`src/rtl/icache_bus_pkg.sv`:
```
// rtl/icache_bus_pkg.sv - shared types and AXI constants for the icache refill responder
package icache_bus_pkg;

    // Responder sequencing: latch request, address phase, data beats, hand back line.
    typedef enum logic [1:0] {
        ST_IDLE = 2'd0,
        ST_AR   = 2'd1,
        ST_R    = 2'd2,
        ST_RESP = 2'd3
    } refill_state_t;

    localparam logic [1:0] AXI_BURST_INCR = 2'b01;
    localparam logic [1:0] AXI_RESP_OKAY  = 2'b00;
    localparam logic [2:0] AXI_SIZE_4B    = 3'b010;

    // Width of one cache line in bits for a given log2(words per line).
    function automatic int line_width(input int offset_width);
        return 32 << offset_width;
    endfunction

endpackage

```
`src/rtl/refill_line_buf.sv`:
```
// rtl/refill_line_buf.sv - word-addressed line assembly buffer
//
// Ports:
//   clk, rst  : clock, synchronous active-high reset (buffer cleared)
//   clr       : zero the whole line this cycle (has priority over we)
//   we/idx/data: write one 32-bit word at word index idx
//   line      : full assembled line, registered
module refill_line_buf
    import icache_bus_pkg::*;
#(
    parameter int offset_width = 2
) (
    input  logic                                  clk,
    input  logic                                  rst,
    input  logic                                  clr,
    input  logic                                  we,
    input  logic [offset_width-1:0]               idx,
    input  logic [31:0]                           data,
    output logic [line_width(offset_width)-1:0]   line
);

    always_ff @(posedge clk) begin
        if (rst) begin
            line <= '0;
        end else if (clr) begin
            line <= '0;
        end else if (we) begin
            // Word idx occupies bits 32*idx+31 : 32*idx.
            line[{idx, 5'b0} +: 32] <= data;
        end
    end

endmodule

```
`src/rtl/icache_refill_responder.sv`:
```
// rtl/icache_refill_responder.sv - icache refill / uncached fetch to AXI4 read responder
//
// Ports:
//   clk, rst             : clock, synchronous active-high reset
//   icache_mem_req       : level request, held until mem_icache_dataOK
//   addr_icache_mem      : request physical address
//   icache_mem_SUC       : 1 = single uncached fetch, 0 = full line refill
//   icache_mem_size      : access size for uncached fetch (0=1B,1=2B,2=4B)
//   din_mem_icache       : assembled line, valid with mem_icache_dataOK
//   mem_icache_dataOK    : one-cycle completion pulse
//   ar*                  : AXI read address channel (master side)
//   r*                   : AXI read data channel (master side)
//   bus_err              : sticky error flag, cleared only by reset
module icache_refill_responder
    import icache_bus_pkg::*;
#(
    parameter int         offset_width = 2,
    parameter logic [3:0] axi_id       = 4'd0
) (
    input  logic                                 clk,
    input  logic                                 rst,
    input  logic                                 icache_mem_req,
    input  logic [31:0]                          addr_icache_mem,
    input  logic                                 icache_mem_SUC,
    input  logic [1:0]                           icache_mem_size,
    output logic [line_width(offset_width)-1:0]  din_mem_icache,
    output logic                                 mem_icache_dataOK,
    output logic [31:0]                          araddr,
    output logic [7:0]                           arlen,
    output logic [2:0]                           arsize,
    output logic [1:0]                           arburst,
    output logic [3:0]                           arid,
    output logic                                 arvalid,
    input  logic                                 arready,
    input  logic [31:0]                          rdata,
    input  logic [1:0]                           rresp,
    input  logic                                 rlast,
    input  logic [3:0]                           rid,
    input  logic                                 rvalid,
    output logic                                 rready,
    output logic                                 bus_err
);

    localparam logic [7:0] LINE_ARLEN = 8'((1 << offset_width) - 1);

    refill_state_t             state;
    logic [offset_width-1:0]   cnt;
    logic                      last_beat;
    logic                      beat_we;
    logic                      line_clr;
    logic                      rid_unused;

    // Read IDs are not checked: only one transaction is ever outstanding.
    assign rid_unused = ^rid;

    assign arid      = axi_id;
    assign last_beat = (8'(cnt) == arlen);
    assign beat_we   = (state == ST_R) && rvalid;
    // Uncached fetches return one word; the rest of the line must read as zero.
    assign line_clr  = (state == ST_IDLE) && icache_mem_req && icache_mem_SUC;

    always_ff @(posedge clk) begin
        if (rst) begin
            state             <= ST_IDLE;
            cnt               <= '0;
            arvalid           <= 1'b0;
            rready            <= 1'b0;
            mem_icache_dataOK <= 1'b0;
            bus_err           <= 1'b0;
            araddr            <= '0;
            arlen             <= '0;
            arsize            <= '0;
            arburst           <= '0;
        end else begin
            mem_icache_dataOK <= 1'b0;
            case (state)
                ST_IDLE: begin
                    if (icache_mem_req) begin
                        // AR fields double as the latched request registers, so
                        // they stay stable for the whole address phase.
                        cnt     <= '0;
                        arvalid <= 1'b1;
                        arburst <= AXI_BURST_INCR;
                        state   <= ST_AR;
                        if (icache_mem_SUC) begin
                            araddr <= addr_icache_mem;
                            arlen  <= 8'd0;
                            arsize <= {1'b0, icache_mem_size};
                        end else begin
                            araddr <= {addr_icache_mem[31:2+offset_width],
                                       {(2+offset_width){1'b0}}};
                            arlen  <= LINE_ARLEN;
                            arsize <= AXI_SIZE_4B;
                        end
                    end
                end
                ST_AR: begin
                    if (arready) begin
                        arvalid <= 1'b0;
                        rready  <= 1'b1;
                        state   <= ST_R;
                    end
                end
                ST_R: begin
                    if (rvalid) begin
                        cnt <= cnt + 1'b1;
                        // Protocol problems are flagged but the burst still
                        // completes on our own beat count.
                        if ((rlast != last_beat) || (rresp != AXI_RESP_OKAY)) begin
                            bus_err <= 1'b1;
                        end
                        if (last_beat) begin
                            rready            <= 1'b0;
                            mem_icache_dataOK <= 1'b1;
                            state             <= ST_RESP;
                        end
                    end
                end
                ST_RESP: begin
                    state <= ST_IDLE;
                end
                default: begin
                    state <= ST_IDLE;
                end
            endcase
        end
    end

    refill_line_buf #(
        .offset_width (offset_width)
    ) u_line_buf (
        .clk  (clk),
        .rst  (rst),
        .clr  (line_clr),
        .we   (beat_we),
        .idx  (cnt),
        .data (rdata),
        .line (din_mem_icache)
    );

endmodule

```
`config.mk`:
```
export PLATFORM = ihp-sg13g2
export DESIGN_NAME = icache_refill_responder
export DESIGN_NICKNAME = d
export VERILOG_FILES = /design/src/rtl/icache_bus_pkg.sv /design/src/rtl/refill_line_buf.sv /design/src/rtl/icache_refill_responder.sv
export SDC_FILE = /design/constraint.sdc
export NUM_CORES = 1
export LEC_CHECK = 0
export BUFFER_PORTS_ARGS = -buffer_cell sg13g2_buf_2
export CORE_MARGIN = 24
export CORE_UTILIZATION = 52
export CTS_CLUSTER_DIAMETER = 80
export DETAILED_ROUTE_END_ITERATION = 16
export HOLD_SLACK_MARGIN = 0.06
export PLACE_DENSITY = 0.82
export SLEW_MARGIN = 20
export SYNTH_ARGS = -nofsm -noshare
export SYNTH_HDL_FRONTEND = slang
export SYNTH_SLANG_ARGS = --single-unit
```
`constraint.sdc`:
```
create_clock -name clk -period 1.39 [get_ports clk]
set_input_delay 0.0695 -clock clk [delete_from_list [all_inputs] [get_ports clk]]
set_output_delay 0.0695 -clock clk [all_outputs]
set_load 0.05 [all_outputs]
```
==> results of run 1 <==
[registers in the layout, summed over array words and instances, names as in the netlist]
signal and count:
u_line_buf.line 128, araddr 32, arsize 2, cnt 2, state 2, arburst 1, arlen 1, arvalid 1
bus_err 1, mem_icache_dataOK 1, rready 1
[layout by cell type, fill, tap and decap left out]
cell / n
sg13g2_a21o_1: 2
sg13g2_a21oi_1: 137
sg13g2_a21oi_2: 30
sg13g2_a221oi_1: 1
sg13g2_a22oi_1: 2
sg13g2_and2_1: 1
sg13g2_buf_1: 63
sg13g2_buf_16: 16
sg13g2_buf_2: 262
sg13g2_buf_4: 2
sg13g2_buf_8: 38
sg13g2_dfrbpq_1: 171
sg13g2_dfrbpq_2: 1
sg13g2_dlygate4sd3_1: 74
sg13g2_inv_1: 17
sg13g2_inv_2: 1
sg13g2_mux2_1: 2
sg13g2_nand2_1: 292
sg13g2_nand2_2: 31
sg13g2_nand2b_2: 2
sg13g2_nand3_1: 7
sg13g2_nand3b_1: 2
sg13g2_nor2_1: 7
sg13g2_nor2_2: 1
sg13g2_nor2b_1: 2
sg13g2_nor3_1: 4
sg13g2_nor3_2: 1
sg13g2_nor4_2: 1
sg13g2_o21ai_1: 3
sg13g2_or2_1: 1
sg13g2_or3_1: 1
sg13g2_or3_2: 1
sg13g2_or4_2: 1
sg13g2_tiehi: 172
sg13g2_tielo: 12
sg13g2_xnor2_1: 1
[cells by family (layout without fill, tap and decap cells)]
kind of cell              Yosys count  after routing
AOI/OAI and AO/OA                 175            175
other                               2            184
xor gates and xnor gates            1              1
buffers and inverters              81            473
and+or+nand+nor                   355            355
DFF                               172            172
muxes                               2              2
[critical path, stage by stage (launching register included)]
cell and delay, ns:
sg13g2_dfrbpq_1 0.19, sg13g2_nor2b_1 0.12, sg13g2_nand2_1 0.25, sg13g2_buf_1 0.16
sg13g2_nand2_1 0.06, sg13g2_a21oi_1 0.06, sg13g2_dlygate4sd3_1 0.38
[layout make-up]
type / instances / area (sq um) / share of cell area, %
flip-flops and latches: 172 / 8430 / 41.8
multi-input cells: 533 / 4610 / 22.9
repair buffers: 406 / 4190 / 20.8
clock buffers: 49 / 1500 / 7.46
tie cells: 184 / 1340 / 6.62
clock inverters: 12 / 65.3 / 0.324
inverters: 6 / 34.5 / 0.171
[path summary, 6_finish.rpt]
check | startpoint | slack (ns) | endpoint
max | state[1] | 0.05 | araddr[15]
min | rst | 0.23 | araddr[13]
max reg2reg | state[1] | 0.05 | araddr[15]
min reg2reg | u_line_buf.line[1] | 0.29 | u_line_buf.line[1]
[power by group through the flow]
stage / Sequential [uW] / Clock [uW] / Combinational [uW]
final: 6860 / 5090 / 868
after global routing: 6860 / 5330 / 930
after CTS: 6860 / 5090 / 825
after detailed placement: 6910 / 0 / 693
after global placement: 6910 / 0 / 681
after floorplan: 7050 / 0 / 371
[per-stage QoR]
step	power, uW	hold slack [ns]	setup slack, ns	instance area (sq um)
2_1_floorplan	7420	0.165	0.356	15500
3_3_place_gp	7590	0.235	0.113	17400
3_5_place_dp	7610	0.236	0.0663	17400
4_1_cts	12800	0.213	0.0727	20100
5_1_grt	13100	0.222	-0.0419	20200
6_report	12800	0.231	0.0514	20200
[layer usage]
| metal | vias to the layer above | wire [um] | GRT usage [%] |
|---|---|---|---|
| Metal3 | 229 | 17100 | 17.2 |
| Metal4 | 4 | 1540 | 0.518 |
| Metal5 | - | 22 | 0 |
| Metal2 | 3405 | 20700 | 29.3 |
| Metal1 | 3651 | - | - |
[what timing repair did]
item,4_1_cts,5_1_grt
hold buffers,74,0
endpoints found under the hold margin,170,0
setup endpoints to repair,0,40
setup buffers,0,0
gates resized for setup,0,11
==> impl_results.md, run 1 <==
* Outcome: complete, but fails checks
* Violated checks: max-fanout violations
* Post-route DRC at 0
* Fraction of power consumed by combinational cells at 6.8%
* Final cycle utilization of the critical path at 96.3%
* Synthesis Warnings at 1
* N_taps at 0
* Clock tree skew after final layout at 0.00954 ns
* Hold Crit Class: in -> reg
* Vias in the first global route at between 7000 and 8000
* Simple-gate portion of the synthesized area at between 10% and 20%
* Slew Limit Headroom at between 90% and 100%
* Post-route setup TNS at 0 ns
* Area of the core at about 27000 sq um
* Final setup violating endpoints at 0
* Area added between synthesis and finish at 42.0%
* Synth Flop Type: sg13g2_dfrbpq_1
* Count of buffers from port buffering at 243
* Transition at the pin with the smallest max-transition slack at roughly 0.23 ns
* Total Die Area at approximately 45000 sq um
* Leakage component of the power at between 0.5 and 0.6 uW
* Via Count at about 7300
* Cell count of the worst reg-to-reg path at 6
* Latest clock arrival within the worst-skew pair at around 0.37 ns
* Final Slew Violations at 0
* Routability cong. at about 0.59
* Highest Clock Rate at around 750 MHz
* Post-synthesis register bit count at between 150 and 200
* Mapped Avg Cell Area at ~18 sq um
* Fraction of synthesized cell area in xor and xnor cells at 0.102%
* Final hold violation count at 0
* Kind of end point of the critical path: flop
* Setup repair after global routing missed its margin: yes
* Sequential share of the synthesized area at 59.3%
* DR pass1 iterations at 7
* Share of cell area taken by muxes after synthesis at less than 1%
* H-tree depth at 5
* GRT Resource Usage Total at 11.4%
* Grt ovf at 0
* Clock tree from TritonCTS: done
* Area share of the leading cell type in the synthesized netlist at 59.3%
* Chip Width at 213 um
* Number of antenna diodes at 0
* Share of layout cells above drive strength 1 at between 20 and 30%
* Number of antenna violations at the first check in global routing at 0
* Kind of launch point of the worst setup path: flop
* Wire length of the first global-routing pass at between 50 and 60 mm
* Post-DP HPWL at 27.5 mm
* Max-cap violations at 0
* Cell-internal power at approximately 11000 uW
* Post-Synthesis Cells at between 700 and 800
* Cell Rows at between 40 and 50
* Required time of the critical path at between 1.5 and 2 ns
* Clock tree buffer depth at 3
* Wirelength, routed at a little under 40 mm
* CTS Buf Count at slightly below 50
* Largest family of logic cells by synthesized area: simple AND/OR/NAND/NOR gates
* Net count, final at 1431
* Post-layout util at about three quarters
* Pins over their fanout limit at 1
* Proportion of power drawn by flip-flops and latches at a little over half
* Number of DRC violations after detailed-routing iteration 0 at ~450
* Net Switching at roughly 2200 uW
* Largest net degree at the start of global routing at 17
* Cell taking the most area after synthesis: sg13g2_dfrbpq_1
* Compound-Gate Fraction of Synth Area at 12.4%
* Crit path max fanout at 7
* Switching Fraction at roughly 18%
* Root Buffer: sg13g2_buf_8
* Count of distinct cell types in the synthesized netlist at 35
* Share of total power in the clock network at about two fifths
* Clk sinks at ~170
* Final routed wire length divided by cell count at 28.9 um
* List of most frequent post-synthesis cells: 292 x sg13g2_nand2_1, 172 x sg13g2_dfrbpq_1, 137 x sg13g2_a21oi_1, 31 x sg13g2_nand2_2, 30 x sg13g2_a21oi_2
* Crit path kind: reg -> reg
* Data arrival at the endpoint of the critical path at between 1.5 and 2 ns
* Vias per cell at about 5.4
* Die Y-Extent at 213 um
* Fill cell count at 1031
* Post-Synthesis Cell Area at 14200 sq um
* Cell count after placement at around 1200
* Number of nets with antenna violations after routing at 0
* Power density over the cells at about 640 nW/um^2
* Clock edge transition at the registers on the reported setup and hold paths at around 0.030 ns
* I/O pin count at 260
* Dominant cells by area after synthesis: sg13g2_dfrbpq_1 59%, sg13g2_nand2_1 15%, sg13g2_a21oi_1 8.8%
* Most common cell in the synthesized netlist: sg13g2_nand2_1
* Peak ir drop on the vdd network at 0.00757 V
* Starting density of the core at approximately 53%
* Post-route minimum period at approximately 1.3 ns
* Final non-filler cell total at 1362
* WHS Path Cells at 3
No activity file was read; power rests on OpenSTA's default activity.
==> inputs of run 2 (changes only) <==
--- a/config.mk
+++ b/config.mk
@@ -6,12 +6,15 @@
 export NUM_CORES = 1
 export LEC_CHECK = 0
 export BUFFER_PORTS_ARGS = -buffer_cell sg13g2_buf_2
+export CORE_ASPECT_RATIO = 0.5
 export CORE_MARGIN = 24
 export CORE_UTILIZATION = 52
 export CTS_CLUSTER_DIAMETER = 80
+export CTS_CLUSTER_SIZE = 5
 export DETAILED_ROUTE_END_ITERATION = 16
 export HOLD_SLACK_MARGIN = 0.06
 export PLACE_DENSITY = 0.82
+export SKIP_LAST_GASP = 1
 export SLEW_MARGIN = 20
 export SYNTH_ARGS = -nofsm -noshare
 export SYNTH_HDL_FRONTEND = slang
==> impl_results.md, run 2 (synthesized netlist as in run 1, its figures left out) <==
* Outcome: complete, but fails checks
* Violated checks: max-fanout violations
* Number of flip-flops in the largest register at 128 (unchanged)
* Post-route setup TNS at 0 ns (unchanged)
* Top reg by flops: u_line_buf.line
* Post-route minimum period at 1.38 ns (+0.0434 ns)
* Crit path max fanout at 8 (+1)
* Number of nets with antenna violations after routing at 0 (unchanged)
* Clock tree skew after final layout at 0.00821 ns (-0.00133 ns)
* Largest net degree at the start of global routing at 17 (unchanged)
* CTS Buf Count at 49 (unchanged)
* Vias in the first global route at 7386 (-2.1%)
* Die Y-Extent at 165 um (-23%)
* Register-to-register setup slack at 0.008 ns (-0.04 ns)
* Area added between synthesis and finish at 42.5%
* Latest clock arrival within the worst-skew pair at 0.37 ns (about the same)
* Metal3 wirelength from detailed routing at 12.8 mm (-25%)
* Most common cell after layout, fill and taps aside: sg13g2_nand2_1
* Post-DP HPWL at 27.9 mm (+1.5%)
* DR pass1 iterations at 5 (-2)
* Chip Width at 282 um (+32%)
* Slew Limit Headroom at 88.5% (-2.2 points)
* Hold Crit Class: in -> reg
* Number of DRC violations after detailed-routing iteration 0 at 457 (+2.7%)
* Number of antenna diodes at 0 (unchanged)
* Wirelength, routed at 38.3 mm (-2.7%)
* Peak ir drop on the vdd network at 0.0116 V (+54%)
* Worst hold margin at 0.247 ns (+0.0164 ns)
* Cell chain of the critical path: inv_2 -> and2_1 -> buf_2 -> nand3_1 -> a21oi_1 -> dlygate4sd3_1
* Largest registers: u_line_buf.line: 128 flops, araddr: 32 flops
* Vias per cell at 5.41 (+1.1%)
* Routed wire length on Metal4 at 2.06 mm (+34%)
* Data arrival at the endpoint of the critical path at 1.62 ns (+0.03 ns)
* Area of the core at 26500 sq um (-1.4%)
* Final hold violation count at 0 (unchanged)
* Final Slew Violations at 0 (unchanged)
* Crit-path slowest cell: sg13g2_dlygate4sd3_1
* Fill cell count at 1038 (+0.68%)
* Starting density of the core at 53.7% (+0.77 points)
* GRT Resource Usage Total at 10.7% (-0.72 points)
* Clk sinks at 172 (unchanged)
* Setup repair after global routing missed its margin: yes
* Clock edge transition at the registers on the reported setup and hold paths at 0.03 ns (about the same)
* Multi-input combinational cell area at 4620 sq um (+0.16%)
* Final setup violating endpoints at 0 (unchanged)
* Leakage component of the power at 0.559 uW (-5.7%)
* Crit path kind: reg -> reg
* Clock tree buffer depth at 3 (unchanged)
* Wire length of the first global-routing pass at 56.6 mm (-2.8%)
* Leading cell types in the layout, fill and taps excluded: 291 x sg13g2_nand2_1, 261 x sg13g2_buf_2, 172 x sg13g2_dfrbpq_1, 172 x sg13g2_tiehi, 137 x sg13g2_a21oi_1
* Post-route Metal2 wirelength at 23.4 mm (+13%)
* Count of buffers from port buffering at 243 (unchanged)
* Net count, final at 1434 (+0.21%)
* Post-route DRC at 0 (unchanged)
* H-tree depth at 5 (unchanged)
* Kind of launch point of the worst setup path: flop
* Final routed wire length divided by cell count at 28.0 um (-2.9%)
* Kind of end point of the critical path: flop
* Clock tree from TritonCTS: done
* N_taps at 0 (unchanged)
* Root Buffer: sg13g2_buf_8
* Number of antenna violations at the first check in global routing at 0 (unchanged)
* Buffers & Inverters on Critical Path at 3 (+1)
* Largest stage delay on the critical path at 0.41 ns (+0.03 ns)
* Cell Rows at 30 (-30%)
* Max-cap violations at 0 (unchanged)
* Share of layout cells above drive strength 1 at 28.6% (+0.084 points)
* Transition at the pin with the smallest max-transition slack at 0.289 ns (+0.0550 ns)
* Grt ovf at 0 (unchanged)
* Footprint of the flip-flops and latches at 8430 sq um (about the same)
* Total Die Area at 46400 sq um (+2.1%)
* Final cycle utilization of the critical path at 99.4% (+3.1 points)
* Required time of the critical path at 1.63 ns (about the same)
* Via Count at 7386 (+1.3%)
* Power density over the cells at 634 nW/um^2 (-0.16%)
* Routability cong. at 0.561 (-5.0%)
* Cell family with the largest share of critical-path delay: buffers and inverters
* Pins over their fanout limit at 1 (unchanged)
* Highest Clock Rate at 724 MHz (-3.1%)
* I/O pin count at 260 (unchanged)
run 2: cell count changes in the layout (fill, tap and decap cells not counted), sizes merged:
| cell | change |
|---|---|
| buf | +3 |
run 2: path summary, 6_finish.rpt:
check        cells after the start                  end                start
max                              6            araddr[0]             state[0]
max reg2reg                      6            araddr[0]             state[0]
min reg2reg                      2  u_line_buf.line[59]  u_line_buf.line[59]
min                              4           araddr[11]  addr_icache_mem[11]
run 2: area by class of cell:
type                    count  area share [%]
flip-flops and latches    172            41.6
multi-input cells         533            22.8
repair buffers            409            21.0
clock buffers              49            7.43
tie cells                 184            6.60
clock inverters            12           0.323
inverters                   6           0.170
run 2: metal layers:
layer	vias to the layer above	global-route usage (%)	share of wire, %
Metal2	3461	32.3	61
Metal1	3635	-	-
Metal3	285	12.6	33
Metal4	5	0.517	5.4
Metal5	-	0	0.078
run 2: tightest hold or removal path, cell delays in order:
cell,delay (ns)
sg13g2_dlygate4sd3_1,0.36
sg13g2_buf_2,0.07
sg13g2_nand2_1,0.03
sg13g2_a21oi_1,0.05
run 2: repair_timing:
item,in CTS,in global routing
hold buffers,74,0
setup buffers,0,5
resized for setup,0,10
hold endpoints to repair,171,0
setup endpoints to repair,0,37
run 2: power by group:
| part | switching [uW] | internal, uW | total [uW] |
|---|---|---|---|
| combinational | 552 | 319 | 872 |
| sequential | 41.2 | 6820 | 6860 |
| clock | 1660 | 3440 | 5100 |
run 2: stage by stage:
stage               setup slack, ns  util [%]  power (uW)  instances  area, sq um
finish                      0.00800      76.5       12800       1365        20200
global route                -0.0562      76.5       13100       1365        20200
CTS                          0.0505      76.2       12800       1360        20200
detailed placement           0.0781      65.7        7620       1225        17400
global placement              0.144      65.7        7600       1225        17400
floorplan                     0.356         -        7420        970        15500
==> inputs of run 3 (changes only) <==
--- a/config.mk
+++ b/config.mk
@@ -7,7 +7,7 @@
 export LEC_CHECK = 0
 export BUFFER_PORTS_ARGS = -buffer_cell sg13g2_buf_2
 export CORE_ASPECT_RATIO = 0.5
-export CORE_MARGIN = 24
+export CORE_MARGIN = 18
 export CORE_UTILIZATION = 52
 export CTS_CLUSTER_DIAMETER = 80
 export CTS_CLUSTER_SIZE = 5
==> impl_results.md, run 3 (synthesized netlist as in run 1, its figures left out) <==
* Clock tree skew after final layout at 0.00872 ns (+0.000510 ns)
* Starting density of the core at 53.7% (unchanged)
* Count of buffers from port buffering at 243 (unchanged)
* Largest net degree at the start of global routing at 17 (unchanged)
* Crit path kind: reg -> reg
* Final hold violation count at 0 (unchanged)
* Clock edge transition at the registers on the reported setup and hold paths at 0.03 ns (about the same)
* Number of nets with antenna violations after routing at 0 (unchanged)
* Data arrival at the endpoint of the critical path at 1.58 ns (-0.04 ns)
* Routability cong. at 0.561 (+0.12%)
* Setup repair after global routing missed its margin: yes
* Violated checks: max-fanout violations
* Root Buffer: sg13g2_buf_8
* DR pass1 iterations at 5 (unchanged)
* Wirelength, routed at 36.4 mm (-4.8%)
* Crit path max fanout at 8 (unchanged)
* Leading cell types in the layout, fill and taps excluded: 291 x sg13g2_nand2_1, 256 x sg13g2_buf_2, 172 x sg13g2_tiehi, 171 x sg13g2_dfrbpq_1, 137 x sg13g2_a21oi_1
* Slew Limit Headroom at 91.3% (+2.9 points)
* CTS Buf Count at 49 (unchanged)
* N_taps at 0 (unchanged)
* Highest Clock Rate at 749 MHz (+3.5%)
* Area added between synthesis and finish at 41.8%
* Latest clock arrival within the worst-skew pair at 0.37 ns (about the same)
* Number of antenna diodes at 0 (unchanged)
* Post-DP HPWL at 26.5 mm (-5.1%)
* Post-route setup TNS at 0 ns (unchanged)
* Area of the core at 26500 sq um (unchanged)
* Power density over the cells at 635 nW/um^2 (+0.18%)
* Transition at the pin with the smallest max-transition slack at 0.218 ns (-0.0715 ns)
* Fill cell count at 1094 (+5.4%)
* Top reg by flops: u_line_buf.line
* Post-route minimum period at 1.34 ns (-0.0468 ns)
* Clock tree from TritonCTS: done
* Cell Rows at 30 (unchanged)
* Chip Width at 270 um (-4.3%)
* Vias in the first global route at 7296 (-1.2%)
* Multi-input combinational cell area at 4620 sq um (+0.20%)
* Kind of launch point of the worst setup path: flop
* Via Count at 7370 (-0.22%)
* Total Die Area at 41200 sq um (-11%)
* Footprint of the flip-flops and latches at 8430 sq um (about the same)
* Startpoint of the most critical setup path: state[1]
* Clock tree buffer depth at 3 (unchanged)
* Number of flip-flops in the largest register at 128 (unchanged)
* I/O pin count at 260 (unchanged)
* Kind of end point of the critical path: flop
* Max-cap violations at 0 (unchanged)
* Worst hold margin at 0.253 ns (+0.00594 ns)
* Register-to-register setup slack at 0.05 ns (+0.05 ns)
* Outcome: complete, but fails checks
* Wire length of the first global-routing pass at 54.6 mm (-3.4%)
* H-tree depth at 5 (unchanged)
* Number of DRC violations after detailed-routing iteration 0 at 474 (+3.7%)
* Leakage component of the power at 0.553 uW (-1.1%)
* Post-route DRC at 0 (unchanged)
* Required time of the critical path at 1.63 ns (about the same)
* Number of antenna violations at the first check in global routing at 0 (unchanged)
* Die Y-Extent at 153 um (-7.3%)
* Final setup violating endpoints at 0 (unchanged)
* Final cycle utilization of the critical path at 96.1% (-3.4 points)
* Final routed wire length divided by cell count at 26.8 um (-4.3%)
* Net count, final at 1427 (-0.49%)
* Largest registers: u_line_buf.line: 128 flops, araddr: 32 flops
* Final Slew Violations at 0 (unchanged)
* Vias per cell at 5.43 (+0.30%)
* Launching point of the worst reg2reg path: state[1]
* Clk sinks at 172 (unchanged)
* Share of layout cells above drive strength 1 at 28.5% (-0.074 points)
* Hold Crit Class: in -> reg
* Peak ir drop on the vdd network at 0.0279 V (+140%)
* Grt ovf at 0 (unchanged)
* Critical hold path startpoint: addr_icache_mem[9]
* GRT Resource Usage Total at 11.4% (+0.77 points)
* Pins over their fanout limit at 1 (unchanged)
* Most common cell after layout, fill and taps aside: sg13g2_nand2_1
==> run 3: what timing repair did <==
action | in CTS | in global routing
endpoints found under the setup margin | 1 | 39
setup buffers | 0 | 0
endpoints found under the hold margin | 170 | 0
gates resized for setup | 1 | 12
cloned | 0 | 0
hold buffers | 75 | 0
==> run 3: cell type report <==
class / count / share of cell area (%)
clock buffers: 49 / 7.47
clock inverters: 12 / 0.324
inverters: 6 / 0.171
multi-input cells: 533 / 23.0
flip-flops and latches: 172 / 41.9
tie cells: 184 / 6.63
repair buffers: 402 / 20.6
==> run 3: layer usage <==
layer | wire (um) | track usage (%)
Metal3 | 12800 | 14.4
Metal5 | 15 | 0
Metal2 | 21200 | 33.1
Metal4 | 2450 | 0.484
==> run 3: per-stage QoR <==
| step | utilization, % | total power [uW] | worst slack (ns) | cell area (sq um) | std cells |
|---|---|---|---|---|---|
| floorplan | - | 7420 | 0.356 | 15500 | 970 |
| global placement | 65.4 | 7590 | 0.0907 | 17300 | 1222 |
| detailed placement | 65.4 | 7610 | 0.0362 | 17300 | 1222 |
| CTS | 76.0 | 12800 | 0.00634 | 20100 | 1358 |
| global route | 76.1 | 13100 | -0.0233 | 20100 | 1358 |
| finish | 76.1 | 12800 | 0.0548 | 20100 | 1358 |
==> run 3: path summary, 6_finish.rpt <==
kind | to | cells after the start
worst max-delay path | u_line_buf.line[9] | 6
worst min-delay path | araddr[9] | 4
worst max register to register | u_line_buf.line[9] | 6
worst min register to register | u_line_buf.line[47] | 2
==> run 3: power by group <==
| part | switching (uW) | internal [uW] |
|---|---|---|
| Combinational | 545 | 317 |
| Sequential | 40.2 | 6820 |
| Clock | 1630 | 3440 |
| Total | 2220 | 10600 |
==> run 3: worst max-delay path, stage by stage (launching register included) <==
cell and delay, ns:
sg13g2_dfrbpq_1 0.27, sg13g2_buf_1 0.18, sg13g2_nand2_2 0.11, sg13g2_or4_2 0.31
sg13g2_buf_1 0.19, sg13g2_nand2_1 0.10, sg13g2_a21oi_2 0.06
